$ cat src/rtl/side_road_sensor_tx.sv
// Side-road SENSOR request transmitter: synchronises and debounces the loop detector,
// counts queued vehicles, requests service and drains the queue on green.
// Optional SENSOR_WAIT_TIMEOUT_EN adds a forced request after MAX_WAIT idle cycles.
module side_road_sensor_tx #(
    parameter int unsigned DEB_CYCLES   = 2,
    parameter int unsigned QUEUE_THRESH = 3
`ifdef SENSOR_WAIT_TIMEOUT_EN
    ,
    parameter int unsigned MAX_WAIT     = 60
`endif
) (
    input  logic       clk,
    input  logic       rst,
    input  logic       veh_in,
    input  logic [2:0] side_road,
    output logic       SENSOR,
    output logic [7:0] queue,
    output logic [7:0] wait_cnt,
    output logic       light_err
);

    localparam logic [3:0] DEB_LIM = 4'(DEB_CYCLES);
    localparam logic [7:0] Q_TH    = 8'(QUEUE_THRESH);
`ifdef SENSOR_WAIT_TIMEOUT_EN
    localparam logic [7:0] WAIT_LIM = 8'(MAX_WAIT);
`endif

    typedef enum logic [1:0] {
        IDLE    = 2'd0,
        REQUEST = 2'd1,
        SERVED  = 2'd2
    } state_t;

    state_t     state_q, state_d;
    logic       sync1_q, sync2_q;
    logic       deb_q, deb_d;
    logic [3:0] deb_cnt_q, deb_cnt_d;
    logic [7:0] queue_q, queue_d;
    logic [7:0] wait_cnt_q, wait_cnt_d;
    logic       sensor_q, sensor_d;
    logic       light_err_q, light_err_d;

    logic green, light_ok, arrival, discharge, req_cond;

    always_comb begin
        green    = (side_road == 3'b001);
        light_ok = (side_road == 3'b001) || (side_road == 3'b010) || (side_road == 3'b100);
        light_err_d = light_err_q | ~light_ok;
    end

    // Debounce: the counter only advances while the synced input disagrees with the state
    always_comb begin
        deb_d     = deb_q;
        deb_cnt_d = '0;
        if (sync2_q != deb_q) begin
            if (deb_cnt_q + 4'd1 >= DEB_LIM) begin
                deb_d     = ~deb_q;
                deb_cnt_d = '0;
            end else begin
                deb_cnt_d = deb_cnt_q + 4'd1;
            end
        end
        arrival = deb_d & ~deb_q;
    end

    always_comb begin
        discharge = (state_q == SERVED) && green;
        queue_d   = queue_q;
        if (arrival && !discharge) begin
            if (queue_q != 8'hFF) begin
                queue_d = queue_q + 8'd1;
            end
        end else if (discharge && !arrival) begin
            if (queue_q != 8'd0) begin
                queue_d = queue_q - 8'd1;
            end
        end
    end

    always_comb begin
`ifdef SENSOR_WAIT_TIMEOUT_EN
        req_cond = (queue_q >= Q_TH) || ((queue_q != 8'd0) && (wait_cnt_q == WAIT_LIM));
`else
        req_cond = (queue_q >= Q_TH);
`endif
    end

    always_comb begin
        state_d    = state_q;
        sensor_d   = sensor_q;
        wait_cnt_d = wait_cnt_q;
        case (state_q)
            IDLE: begin
                sensor_d = 1'b0;
                if (queue_q == 8'd0) begin
                    wait_cnt_d = '0;
                end else if (wait_cnt_q != 8'hFF) begin
                    wait_cnt_d = wait_cnt_q + 8'd1;
                end
                if (green && (queue_q != 8'd0)) begin
                    state_d    = SERVED;
                    sensor_d   = (queue_d != 8'd0);
                    wait_cnt_d = '0;
                end else if (req_cond) begin
                    state_d    = REQUEST;
                    sensor_d   = 1'b1;
                    wait_cnt_d = '0;
                end
            end
            REQUEST: begin
                sensor_d   = 1'b1;
                wait_cnt_d = '0;
                if (green) begin
                    state_d  = SERVED;
                    sensor_d = (queue_d != 8'd0);
                end
            end
            SERVED: begin
                wait_cnt_d = '0;
                if (green) begin
                    sensor_d = (queue_d != 8'd0);
                end else begin
                    state_d  = IDLE;
                    sensor_d = 1'b0;
                end
            end
            default: begin
                state_d    = IDLE;
                sensor_d   = 1'b0;
                wait_cnt_d = '0;
            end
        endcase
    end

    always_ff @(posedge clk) begin
        if (rst) begin
            state_q     <= IDLE;
            sync1_q     <= 1'b0;
            sync2_q     <= 1'b0;
            deb_q       <= 1'b0;
            deb_cnt_q   <= '0;
            queue_q     <= '0;
            wait_cnt_q  <= '0;
            sensor_q    <= 1'b0;
            light_err_q <= 1'b0;
        end else begin
            state_q     <= state_d;
            sync1_q     <= veh_in;
            sync2_q     <= sync1_q;
            deb_q       <= deb_d;
            deb_cnt_q   <= deb_cnt_d;
            queue_q     <= queue_d;
            wait_cnt_q  <= wait_cnt_d;
            sensor_q    <= sensor_d;
            light_err_q <= light_err_d;
        end
    end

    assign SENSOR    = sensor_q;
    assign queue     = queue_q;
    assign wait_cnt  = wait_cnt_q;
    assign light_err = light_err_q;

endmodule

$ cat config.mk
export PLATFORM = asap7
export DESIGN_NAME = side_road_sensor_tx
export DESIGN_NICKNAME = d
export VERILOG_FILES = /design/src/rtl/side_road_sensor_tx.sv
export SDC_FILE = /design/constraint.sdc
export NUM_CORES = 1
export LEC_CHECK = 0
export ABC_AREA = 1
export BUFFER_PORTS_ARGS = -buffer_cell BUFx4_ASAP7_75t_R
export CORE_MARGIN = 2
export CORE_UTILIZATION = 60
export CORNER = TC
export DETAILED_ROUTE_END_ITERATION = 10
export GPL_TIMING_DRIVEN = 0
export PLACE_DENSITY = 0.82
export SKIP_LAST_GASP = 1
export SYNTH_ARGS = -nofsm -noshare
export SYNTH_HDL_FRONTEND = slang
export SYNTH_SLANG_ARGS = --single-unit
$ cat constraint.sdc
# times in ps, capacitances in fF
create_clock -name clk -period 510 [get_ports clk]
set_clock_uncertainty 20 [all_clocks]
set_input_delay 0 -clock clk [delete_from_list [all_inputs] [get_ports clk]]
set_output_delay 0 -clock clk [all_outputs]
set_load 10 [all_outputs]
# Yosys cells after proc, flatten, opt, wreduce, memory -nomap -nowiden
# Index checks and enable logic that the tools add are counted.
# op_classes
muxes	16
add_sub_neg	4
n_reduce_logical	15
n_lt_le_gt_ge	2
n_eq_ne	11
n_bitwise	6
# ops
cell	n
$mux W8	4
$add A8 B1 Y8 const B	2
$ne A8 B8 Y1 const B	2
$reduce_bool A8 Y1	2
$ge A8 B2 Y1 const B	1
$logic_not A8 Y1	1
$mux W2	4
$sub A8 B1 Y8 const B	1
$mux W1	6
$pmux W2 S3	1
$reduce_or A5 Y1	1
$add A4 B1 Y4 const B	1
$ge A4 B2 Y1 const B	1
$logic_and A1 B1 Y1	4
$ne A2 B2 Y1 const B	2
$not A1 Y1	4
$eq A3 B1 Y1 const B	1
$eq A3 B2 Y1 const B	1
$eq A3 B3 Y1 const B	1
$ne A3 B3 Y1 const B	1
$pmux W1 S3	1
$reduce_and A3 Y1	1
$reduce_or A3 Y1	1
$eq A2 B1 Y1 const B	1
7 further kinds	9
# totals
word_cells	63
ff_bits	27
input_bits	6

# Longest topological paths before layout
# Gate-level depths: netlist of run 1.
# logic_depth
ltp_word	12
depth_mapped	13
ltp_nobuf	13

# Worst setup path after synthesis of run 1
# No wires, ideal clock.
# synth_path
path_kind	reg-to-reg
start	reg wait_cnt_q[2], in the netlist wait_cnt[2]
end	reg wait_cnt_q[2], in the netlist wait_cnt[2]
stages_incl_launch_ff	9
t_arrival_ps	276.4
path_buffers	0
slack_ps	193.3
setup_ps	20.3
synth_period_minus_slack_ps	316.7
cell_sequence	DFFHQNx1 > INVx1 > AND4x1 > NAND2x1 > NOR2x1 > NAND2x1 > AND4x1 > INVx1 > AND3x1
# synth_via
elab_chain_len	1
word_cells_on_any_way	2
cone_classes	1 x add/sub; 1 x eq/ne
# synth_lines
element	line	rtl
start, declared	39	logic [7:0] wait_cnt_q, wait_cnt_d;
start signal, assigned	153	wait_cnt_q <= wait_cnt_d;
$add A8 B1 Y8 or $ne A8 B8 Y1 (tied branches)	98, 97	
# Several ways; a longest one is shown, not always the timed one.
# A chain may end at the register's enable or synchronous reset.

# Worst setup path in the final report of run 1
# layout_path
start	reg deb_cnt_q[1]
end	reg sensor_q, in the netlist SENSOR
# layout_via
elab_chain_len	12
word_cells_on_any_way	15
cone_classes	1 x add/sub; 1 x order compare; 8 x mux; 1 x bitwise; 4 x reduce/logical
# layout_lines
element	line	rtl
start, declared	37	logic [3:0] deb_cnt_q, deb_cnt_d;
start signal, assigned	151	deb_cnt_q <= deb_cnt_d;
$add A4 B1 Y4 *	56	if (deb_cnt_q + 4'd1 >= DEB_LIM) begin
$ge A4 B2 Y1 *	56	
$mux W1 *	56	
$mux W1 *	55	if (sync2_q != deb_q) begin
$and A1 B1 Y1 *	63	arrival = deb_d & ~deb_q;
$logic_not A1 Y1	73	end else if (discharge && !arrival) begin
$logic_and A1 B1 Y1	73	
$mux W8	73	
$mux W8 *	69	if (arrival && !discharge) begin
$reduce_bool A8 Y1 *	102, 115, 121	
$mux W1, on equally long branches	120, 100, 113	
$pmux W1 S3 *	92	case (state_q)
end signal, assigned	154	sensor_q <= sensor_d;
end, declared	40	logic sensor_q, sensor_d;
# Every way passes the cells marked *; elsewhere a longest branch is shown, timed or not.

==> results of run 1 <==
-- layout make-up --
type	instances	share of cell area (%)
clock buffer	3	0.6705
inverter	36	5.275
clock inverter	1	0.3576
tap	48	4.291
sequential	27	24.14
tie	3	0.4023
multi-input combinational	155	51.41
buffer	8	2.995
timing repair buffer	38	10.46
-- registers in the layout (all words and copies together), names as in the netlist --
signal	flops
queue	8
state_q	2
deb_cnt_q	4
sync1_q	1
SENSOR	1
sync2_q	1
deb_q	1
light_err	1
wait_cnt	8
-- cells in the mapped netlist (all sizes together) --
cell | instances | share of area [%]
AND2 | 19 | 6.7
AO21 | 9 | 2.9
OR3 | 3 | 0.96
OA21 | 3 | 1.1
AND3 | 3 | 0.96
AND4 | 4 | 1.5
NAND3 | 4 | 2.3
OA211 | 1 | 0.43
DFFHQN | 27 | 29
AOI21 | 14 | 6.0
OAI21 | 24 | 10
NOR3 | 7 | 4.6
TIELO | 1 | 0.16
XOR2 | 6 | 3.5
INV | 36 | 6.3
NAND2 | 29 | 10
BUF | 8 | 3.6
NOR2 | 29 | 9.9
-- critical path, stage by stage, from the launching register on --
cell and delay, ps:
DFFHQNx1 85, NAND3x1 33, AOI21x1 25, OAI21x1 53
NOR2x1 34, OAI21x1 22, NOR2x1 16, NAND2x1 17
OAI21x1 12, AOI21x1 13
-- cells in the final DEF (no fill, tap or decap), types with 7 or more instances in the layout --
cell	count
AND2x2	16
AO21x1	8
AOI21x1	14
BUFx2	20
BUFx4	22
DFFHQNx1	27
INVx1	28
INVx2	7
NAND2x1	25
NOR2x1	26
OAI21x1	24
-- per-layer routing --
layer | GRT usage, % | part of all wire, % | vias up
M1 | - | - | 797
M4 | 1.531 | 5.0 | 19
M6 | 0 | 0 | 0
M3 | 10.65 | 50 | 59
M7 | 0 | 0 | -
M5 | 1.502 | 2.8 | 0
M2 | 11.36 | 42 | 1027
-- worst max path at each step --
stage	endpoint
5_1_grt	SENSOR
6_report	SENSOR
2_1_floorplan	wait_cnt[2]
3_5_place_dp	SENSOR
4_1_cts	SENSOR
3_3_place_gp	SENSOR
-- cells by family (layout without fill, tap and decap cells) --
| logic type | Yosys count | in the layout | share of synthesized area [%] |
|---|---|---|---|
| AO/OA/AOI/OAI | 51 | 51 | 20.66 |
| XOR/XNOR | 6 | 6 | 3.514 |
| buffers and inverters | 44 | 86 | 9.851 |
| flip-flops | 27 | 27 | 28.75 |
| other | 1 | 3 | 0.1597 |
| AND/OR/NAND/NOR | 98 | 98 | 37.06 |
-- power by group --
part | total [mW] | switching, mW | internal (mW)
combinational | 0.0186 | 0.0107 | 0.00787
clock | 0.0294 | 0.0218 | 0.00767
sequential | 0.0643 | 0.00117 | 0.0631
-- what timing repair did --
| item | CTS | global route |
|---|---|---|
| resized for setup | 0 | 0 |
| setup buffers | 0 | 0 |
| hold buffers | 16 | 0 |
| hold endpoints to repair | 17 | 0 |
-- per-stage QoR --
stage | hold WS, ps | instance area [µm²]
finish | 10.65 | 32.62
global route | 8.762 | 32.62
CTS | 8.687 | 32.62
detailed placement | 11.84 | 31.11
global placement | 11.76 | 31.11
floorplan | -12.94 | 27.47
==> key figures, run 1 <==
Pwr
  • Pleak: 34.26 nW
  • Pwr dens: 3444 mW/mm²
  • Final Total Pwr: 0.1123 mW
  • Peak supply drop: 1.157 mV

STA
  • Crit path time final: 342.9 ps
  • Max-slew headroom: 69.79%
  • Worst Slack Setup Final: 167.1 ps
  • RSZ-0062 raised after global routing: false
  • TNS Setup: 0 ps
  • Final period util: 67.24%
  • Max Fclk: 2916 MHz
  • Measured slew at the worst slew-check pin: 96.68 ps
  • Final Hold Viols: 0
  • Max Transition Viols Final: 0
  • Final setup fails: 0

Layout
  • Area delta synth->final: 19.12%
  • Fillers: 255
  • N_diodes: 0
  • Fraction of layout cells with a size suffix above 1: 35.42%
  • Register area: 7.873 µm²
  • Multi-input gate area: 16.77 µm²
  • Final design utilization: 75.17%
  • Non-filler instance count after layout: 319
  • Final nets: 278

Setup path
  • Crit Path Class: reg -> reg
  • Worst setup startpoint: deb_cnt_q[1]
  • Arr. time, crit path: 366 ps
  • Reg2Reg Setup Slack: 167 ps
  • FF-to-FF Start: deb_cnt_q[1]
  • Worst reg-to-reg path cell count: 9
  • RR Endpoint: SENSOR
  • Setup crit start kind: flop
  • CP endpoint kind: flop
  • WP data required: 533 ps
  • Maximum fanout along the worst path: 8

Logic synthesis
  • Sequential area share after synthesis: 28.75%
  • Unique masters post-synth: 28
  • Cell Area, Synth: 27.38 µm²
  • Mean area per synthesized cell: 0.1206 µm²
  • Cells after synthesis: 227
  • Yosys warnings: 1
  • Synth Register Bits: 27

Route
  • Initial DRC count: 26
  • M3 wire length: 229 µm
  • DR WL M4: 23 µm
  • WL final: 459 µm
  • WL per Instance: 1.439 µm
  • DR vias: 1902
  • DRT Pass-1 Iters: 2
  • # DRC: 0
  • M2 Wirelength: 192 µm
  • Avg Vias per Cell: 5.962
  • ANT nets after route: 0

Placed design
  • PortBufs: 22
  • Placed cells: 299
  • Setup WS pre-CTS: 171.3 ps
  • Placer congestion estimate: 0.5265
  • DP HPWL: 355.2 µm

Floorplanning
  • Die ar.: 115.7 µm²
  • Ports: 24
  • Die Ht: 10.76 µm
  • Core Area: 43.39 µm²
  • Row count: 24
  • Initial core utilization: 63.10%
  • Die width: 10.76 µm

Global routing
  • GR Overflow Total: 0
  • Largest net degree at the start of global routing: 18
  • Vias in the first global route: 1767
  • First-pass GRT wire length: 778 µm
  • Total Routing Usage GR: 5.192%

Flow run
  • Max_cap viols: 0

Clock network
  • Worst skew pair latency: 55 ps
  • Htree depth: 1
  • CTS sink count: 27
  • TritonCTS buffer count: 3
  • Clock root buffer: BUFx2
  • CTS tree: built
  • Clk buf depth: 2
  • CTS clk-pin slew, worst paths: 52 ps

Worst hold path
  • HP Start: rst
  • Worst Hold Path EP: sync2_q
  • Worst Hold Class: in -> reg
  • Hold path depth: 6

Outcome
  • Status: complete, no violations
No activity file was read; power rests on OpenSTA's default activity.
==> run 2, diff against run 1 <==
--- a/config.mk
+++ b/config.mk
@@ -8,11 +8,11 @@
 export ABC_AREA = 1
 export BUFFER_PORTS_ARGS = -buffer_cell BUFx4_ASAP7_75t_R
 export CORE_MARGIN = 2
-export CORE_UTILIZATION = 60
+export CORE_UTILIZATION = 59
 export CORNER = TC
 export DETAILED_ROUTE_END_ITERATION = 10
 export GPL_TIMING_DRIVEN = 0
-export PLACE_DENSITY = 0.82
+export PLACE_DENSITY = 0.81
 export SKIP_LAST_GASP = 1
 export SYNTH_ARGS = -nofsm -noshare
 export SYNTH_HDL_FRONTEND = slang
==> constraint.sdc (replaced) <==
# times in ps, capacitances in fF
create_clock -name clk -period 345 [get_ports clk]
set_clock_uncertainty 20 [all_clocks]
set_input_delay 0 -clock clk [delete_from_list [all_inputs] [get_ports clk]]
set_output_delay 0 -clock clk [all_outputs]
set_load 10 [all_outputs]
==> key figures, run 2 (synthesis gave the netlist of run 1 again) <==
STA
  • Max Transition Viols Final: 0
  • Measured slew at the worst slew-check pin: 84.43 ps
  • Final Hold Viols: 0
  • Final period util: 96.29%
  • Crit path time final: 332.2 ps
  • Final setup fails: 0
  • Max Fclk: 3010 MHz
  • Max-slew headroom: 73.62%
  • Worst Slack Setup Final: 12.81 ps

Setup path
  • FF-to-FF Start: queue[0]
  • Worst path max stage delay: 63 ps
  • Maximum fanout along the worst path: 9
  • Worst setup startpoint: queue[0]
  • RR Endpoint: state_q[0]
  • Setup crit start kind: flop
  • Critical path cell sequence: BUFx6f, NAND2x2, NOR2x2, NAND2x2, AND2x4, NOR2x2, OR3x1, OA21x2, NOR2x1, BUFx2
  • Worst reg-to-reg path cell count: 10
  • CP endpoint kind: flop
  • Slowest cell on crit path: DFFHQNx1
  • Arr. time, crit path: 362 ps
  • Reg2Reg Setup Slack: 13 ps
  • WP data required: 375 ps
  • Crit Path Class: reg -> reg

Route
  • WL per Instance: 1.414 µm
  • # DRC: 0
  • Initial DRC count: 31
  • WL final: 454 µm
  • Avg Vias per Cell: 5.760
  • M3 wire length: 220 µm
  • DR vias: 1849
  • DRT Pass-1 Iters: 4
  • M2 Wirelength: 192 µm
  • ANT nets after route: 0
  • DR WL M4: 28 µm

Clock network
  • CTS clk-pin slew, worst paths: 55 ps
  • Worst skew pair latency: 56 ps
  • Clock root buffer: BUFx2
  • CTS tree: built
  • Clk buf depth: 2
  • Htree depth: 1
  • CTS sink count: 27
  • TritonCTS buffer count: 3

Floorplanning
  • Initial core utilization: 62.60%
  • Die width: 10.81 µm
  • Die ar.: 116.9 µm²
  • Ports: 24
  • Die Ht: 10.81 µm
  • Row count: 24
  • Core Area: 43.74 µm²

Placed design
  • Placer congestion estimate: 0.5276
  • Setup WS pre-CTS: 6.336 ps
  • DP HPWL: 347.4 µm
  • Placed cells: 299
  • PortBufs: 22

Global routing
  • GR Overflow Total: 0
  • Vias in the first global route: 1750
  • First-pass GRT wire length: 766 µm
  • Largest net degree at the start of global routing: 18
  • Total Routing Usage GR: 5.040%

Worst hold path
  • HP Start: side_road[2]
  • Hold path depth: 7
  • Worst Hold Path EP: light_err
  • Worst Hold Class: in -> reg

Pwr
  • Pleak: 35.04 nW
  • Pwr dens: 5048 mW/mm²
  • Final Total Pwr: 0.1669 mW
  • Peak supply drop: 1.620 mV

Layout
  • Fraction of layout cells with a size suffix above 1: 37.00%
  • Final design utilization: 75.57%
  • Multi-input gate area: 16.96 µm²
  • Final nets: 280
  • Register area: 7.888 µm²
  • Area delta synth->final: 20.71%
  • N_diodes: 0
  • Commonest non-fill, non-tap cell in the layout: INVx1
  • Commonest non-fill, non-tap cells in the layout: INVx1, DFFHQNx1, NOR2x1, NAND2x1, OAI21x1
  • Non-filler instance count after layout: 321
  • Fillers: 235

Flow run
  • Max_cap viols: 0

Outcome
  • Status: complete, no violations
## run 2: cell count changes in the layout (fill, tap and decap cells not counted), sizes merged
| cell | change |
|---|---|
| BUF | +2 |
## run 2: area by class of cell
class / count / area share (%)
plain buffers: 8 / 2.955
clock buffers: 3 / 0.6617
clock inverters: 1 / 0.3529
inverters: 36 / 5.205
multi-input cells: 155 / 51.30
flip-flops and latches: 27 / 23.86
well taps: 48 / 4.235
tie cells: 3 / 0.3970
repair buffers: 40 / 11.03
## run 2: worst max-delay path by stage
stage	endpoint
final	state_q[0]
after global routing	SENSOR
after CTS	SENSOR
after detailed placement	SENSOR
after global placement	SENSOR
after floorplan	wait_cnt[2]
## run 2: report_power, final
part	switching, mW	internal (mW)
combinational	0.0161	0.0119
sequential	0.00167	0.0933
clock	0.0325	0.0114
## run 2: per-stage QoR
step	TNS (ps)	hold slack [ps]	cell area [µm²]
after global routing	-1.519	3.831	33.05
final	0	2.521	33.05
after floorplan	0	-12.94	27.47
after CTS	0	0.5413	32.62
after detailed placement	0	11.61	31.11
after global placement	0	11.69	31.11
## run 2: per-layer routing
layer / vias up / track usage [%] / share of wire, %
M7: - / 0 / 0
M6: 0 / 0 / 0
M5: 0 / 1.092 / 2.9
M4: 20 / 1.486 / 6.2
M3: 58 / 10.00 / 48
M2: 972 / 11.70 / 42
M1: 799 / - / -
## run 2: repair_timing
action,in CTS,in global routing
hold buffers,16,0
endpoints found under the hold margin,24,0
endpoints found under the setup margin,0,1
setup buffers,0,2
gates resized for setup,0,3
## run 2: worst max-delay path: cells and delay by family, from the launching register on
| kind | cells | cell delay (ps) |
|---|---|---|
| buf+inv | 2 | 44 |
| flops | 1 | 63 |
| compound gates | 1 | 27 |
| simple gates | 7 | 168 |
==> run 3, diff against run 2 <==
--- a/config.mk
+++ b/config.mk
@@ -7,7 +7,6 @@
 export LEC_CHECK = 0
 export ABC_AREA = 1
 export BUFFER_PORTS_ARGS = -buffer_cell BUFx4_ASAP7_75t_R
-export CORE_MARGIN = 2
 export CORE_UTILIZATION = 59
 export CORNER = TC
 export DETAILED_ROUTE_END_ITERATION = 10
==> key figures, run 3 (synthesis gave the netlist of run 1 again) <==
Route
  • WL per Instance: 1.367 µm
  • Max Used Layer: M5
  • DR WL M4: 39 µm
  • ANT nets after route: 0
  • WL final: 447 µm
  • M3 wire length: 223 µm
  • DRT Pass-1 Iters: 2
  • Avg Vias per Cell: 5.804
  • # DRC: 0
  • Initial DRC count: 24
  • DR vias: 1898
  • M2 Wirelength: 174 µm

Floorplanning
  • Initial core utilization: 62.60%
  • Die Ht: 8.812 µm
  • Ports: 24
  • Die ar.: 77.65 µm²
  • Die width: 8.812 µm
  • Row count: 24
  • Core Area: 43.74 µm²

Global routing
  • GR Overflow Total: 0
  • First-pass GRT wire length: 750 µm
  • Vias in the first global route: 1776
  • Largest net degree at the start of global routing: 18
  • Total Routing Usage GR: 7.461%

Placed design
  • DP HPWL: 329.5 µm
  • Placer congestion estimate: 0.5069
  • PortBufs: 22
  • Placed cells: 299

Clock network
  • Clock root buffer: BUFx2
  • CTS sink count: 27
  • Clk buf depth: 2
  • CTS tree: built
  • Worst skew pair latency: 54 ps
  • Htree depth: 1
  • TritonCTS buffer count: 3
  • CTS clk-pin slew, worst paths: 52 ps

STA
  • Final period util: 97.01%
  • TNS Setup: 0 ps
  • Max Fclk: 2988 MHz
  • Crit path time final: 334.7 ps
  • Max Transition Viols Final: 0
  • Final Hold Viols: 0
  • Measured slew at the worst slew-check pin: 78.11 ps
  • RSZ-0062 raised after global routing: true
  • Max-slew headroom: 75.59%
  • WHS: 12.90 ps
  • Final setup fails: 0

Setup path
  • FF-to-FF Start: deb_cnt_q[0]
  • Crit Path Class: reg -> reg
  • Crit path depth: 13
  • Critical path cell sequence: BUFx6f, NOR2x2, NAND2x1, AOI21x1, OAI21x1, BUFx6f, NAND2x1, NAND2x1, OAI21x1, NOR2x1, NAND2x1, OAI21x1, AOI21x1
  • RR Endpoint: SENSOR
  • WP data required: 365 ps
  • Slowest cell on crit path: DFFHQNx1
  • Worst setup startpoint: deb_cnt_q[0]
  • Maximum fanout along the worst path: 5
  • Arr. time, crit path: 355 ps
  • Crit path to: SENSOR
  • Setup crit start kind: flop
  • Worst path max stage delay: 63 ps
  • CP Buf/Inv Count: 2
  • Most used cell, CP: NAND2x1
  • Worst reg-to-reg path cell count: 13
  • Reg2Reg Setup Slack: 10 ps
  • CP endpoint kind: flop
  • CP top delay family: compound AO/OA/AOI/OAI gates

Layout
  • N_diodes: 0
  • Non-filler instance count after layout: 327
  • Commonest non-fill, non-tap cells in the layout: INVx1, DFFHQNx1, NOR2x1, NAND2x1, OAI21x1
  • Final nets: 286
  • Area delta synth->final: 22.84%
  • Final design utilization: 76.90%
  • Fraction of layout cells with a size suffix above 1: 38.35%
  • Commonest non-fill, non-tap cell in the layout: INVx1

Outcome
  • Status: complete, no violations

Worst hold path
  • HP Start: rst
  • Worst Hold Class: in -> reg

Pwr
  • Pwr dens: 4935 mW/mm²
  • Pleak: 36.28 nW
  • Peak supply drop: 1.899 mV
  • Final Total Pwr: 0.1660 mW

Flow run
  • Max_cap viols: 0
-- run 3: worst min-delay path by stage --
| stage | to | slack [ps] | cells after the start |
|---|---|---|---|
| after global placement | light_err | 11 | 2 |
| after detailed placement | light_err | 12 | 2 |
| final | sync2_q | 13 | 6 |
| after global routing | sync1_q | 10 | 6 |
| after CTS | sync1_q | 11 | 6 |
| after floorplan | sync1_q | -13 | 1 |
-- run 3: through the flow --
| step | worst slack (ps) | instance area [µm²] |
|---|---|---|
| 4_1_cts | 2.220 | 32.62 |
| 3_3_place_gp | 8.021 | 31.11 |
| 5_1_grt | -3.693 | 33.64 |
| 2_1_floorplan | 28.33 | 27.47 |
| 6_report | 10.31 | 33.64 |
| 3_5_place_dp | 9.991 | 31.11 |
-- run 3: final cells by class --
cell class / count / area, µm²
flip-flops and latches: 27 / 7.888
multi-input cells: 155 / 16.96
tie cells: 3 / 0.1312
fillers: 233 / 10.10
clock inverters: 1 / 0.1166
inverters: 36 / 1.720
plain buffers: 8 / 0.9769
well taps: 48 / 1.400
repair buffers: 46 / 4.228
clock buffers: 3 / 0.2187
-- run 3: worst register-to-register path: cells and delay by family, from the launching register on --
family	cells	stage delay (ps)
compound gates	5	102
simple gates	6	82
flops	1	63
buf+inv	2	53
-- run 3: routing by layer --
| metal | track usage, % | up-vias |
|---|---|---|
| M6 | 0 | 0 |
| M5 | 1.893 | 0 |
| M1 | - | 811 |
| M7 | 0 | - |
| M2 | 17.40 | 985 |
| M4 | 1.809 | 17 |
| M3 | 14.96 | 85 |
-- run 3: timing repair --
item | CTS | global route
setup endpoints to repair | 0 | 1
endpoints found under the hold margin | 24 | 0
hold buffers | 16 | 0
gates resized for setup | 0 | 3
setup buffers | 0 | 8
-- run 3: power breakdown --
group          switching (mW)  internal (mW)
logic                  0.0165         0.0124
clock network          0.0309         0.0113
registers             0.00168         0.0933
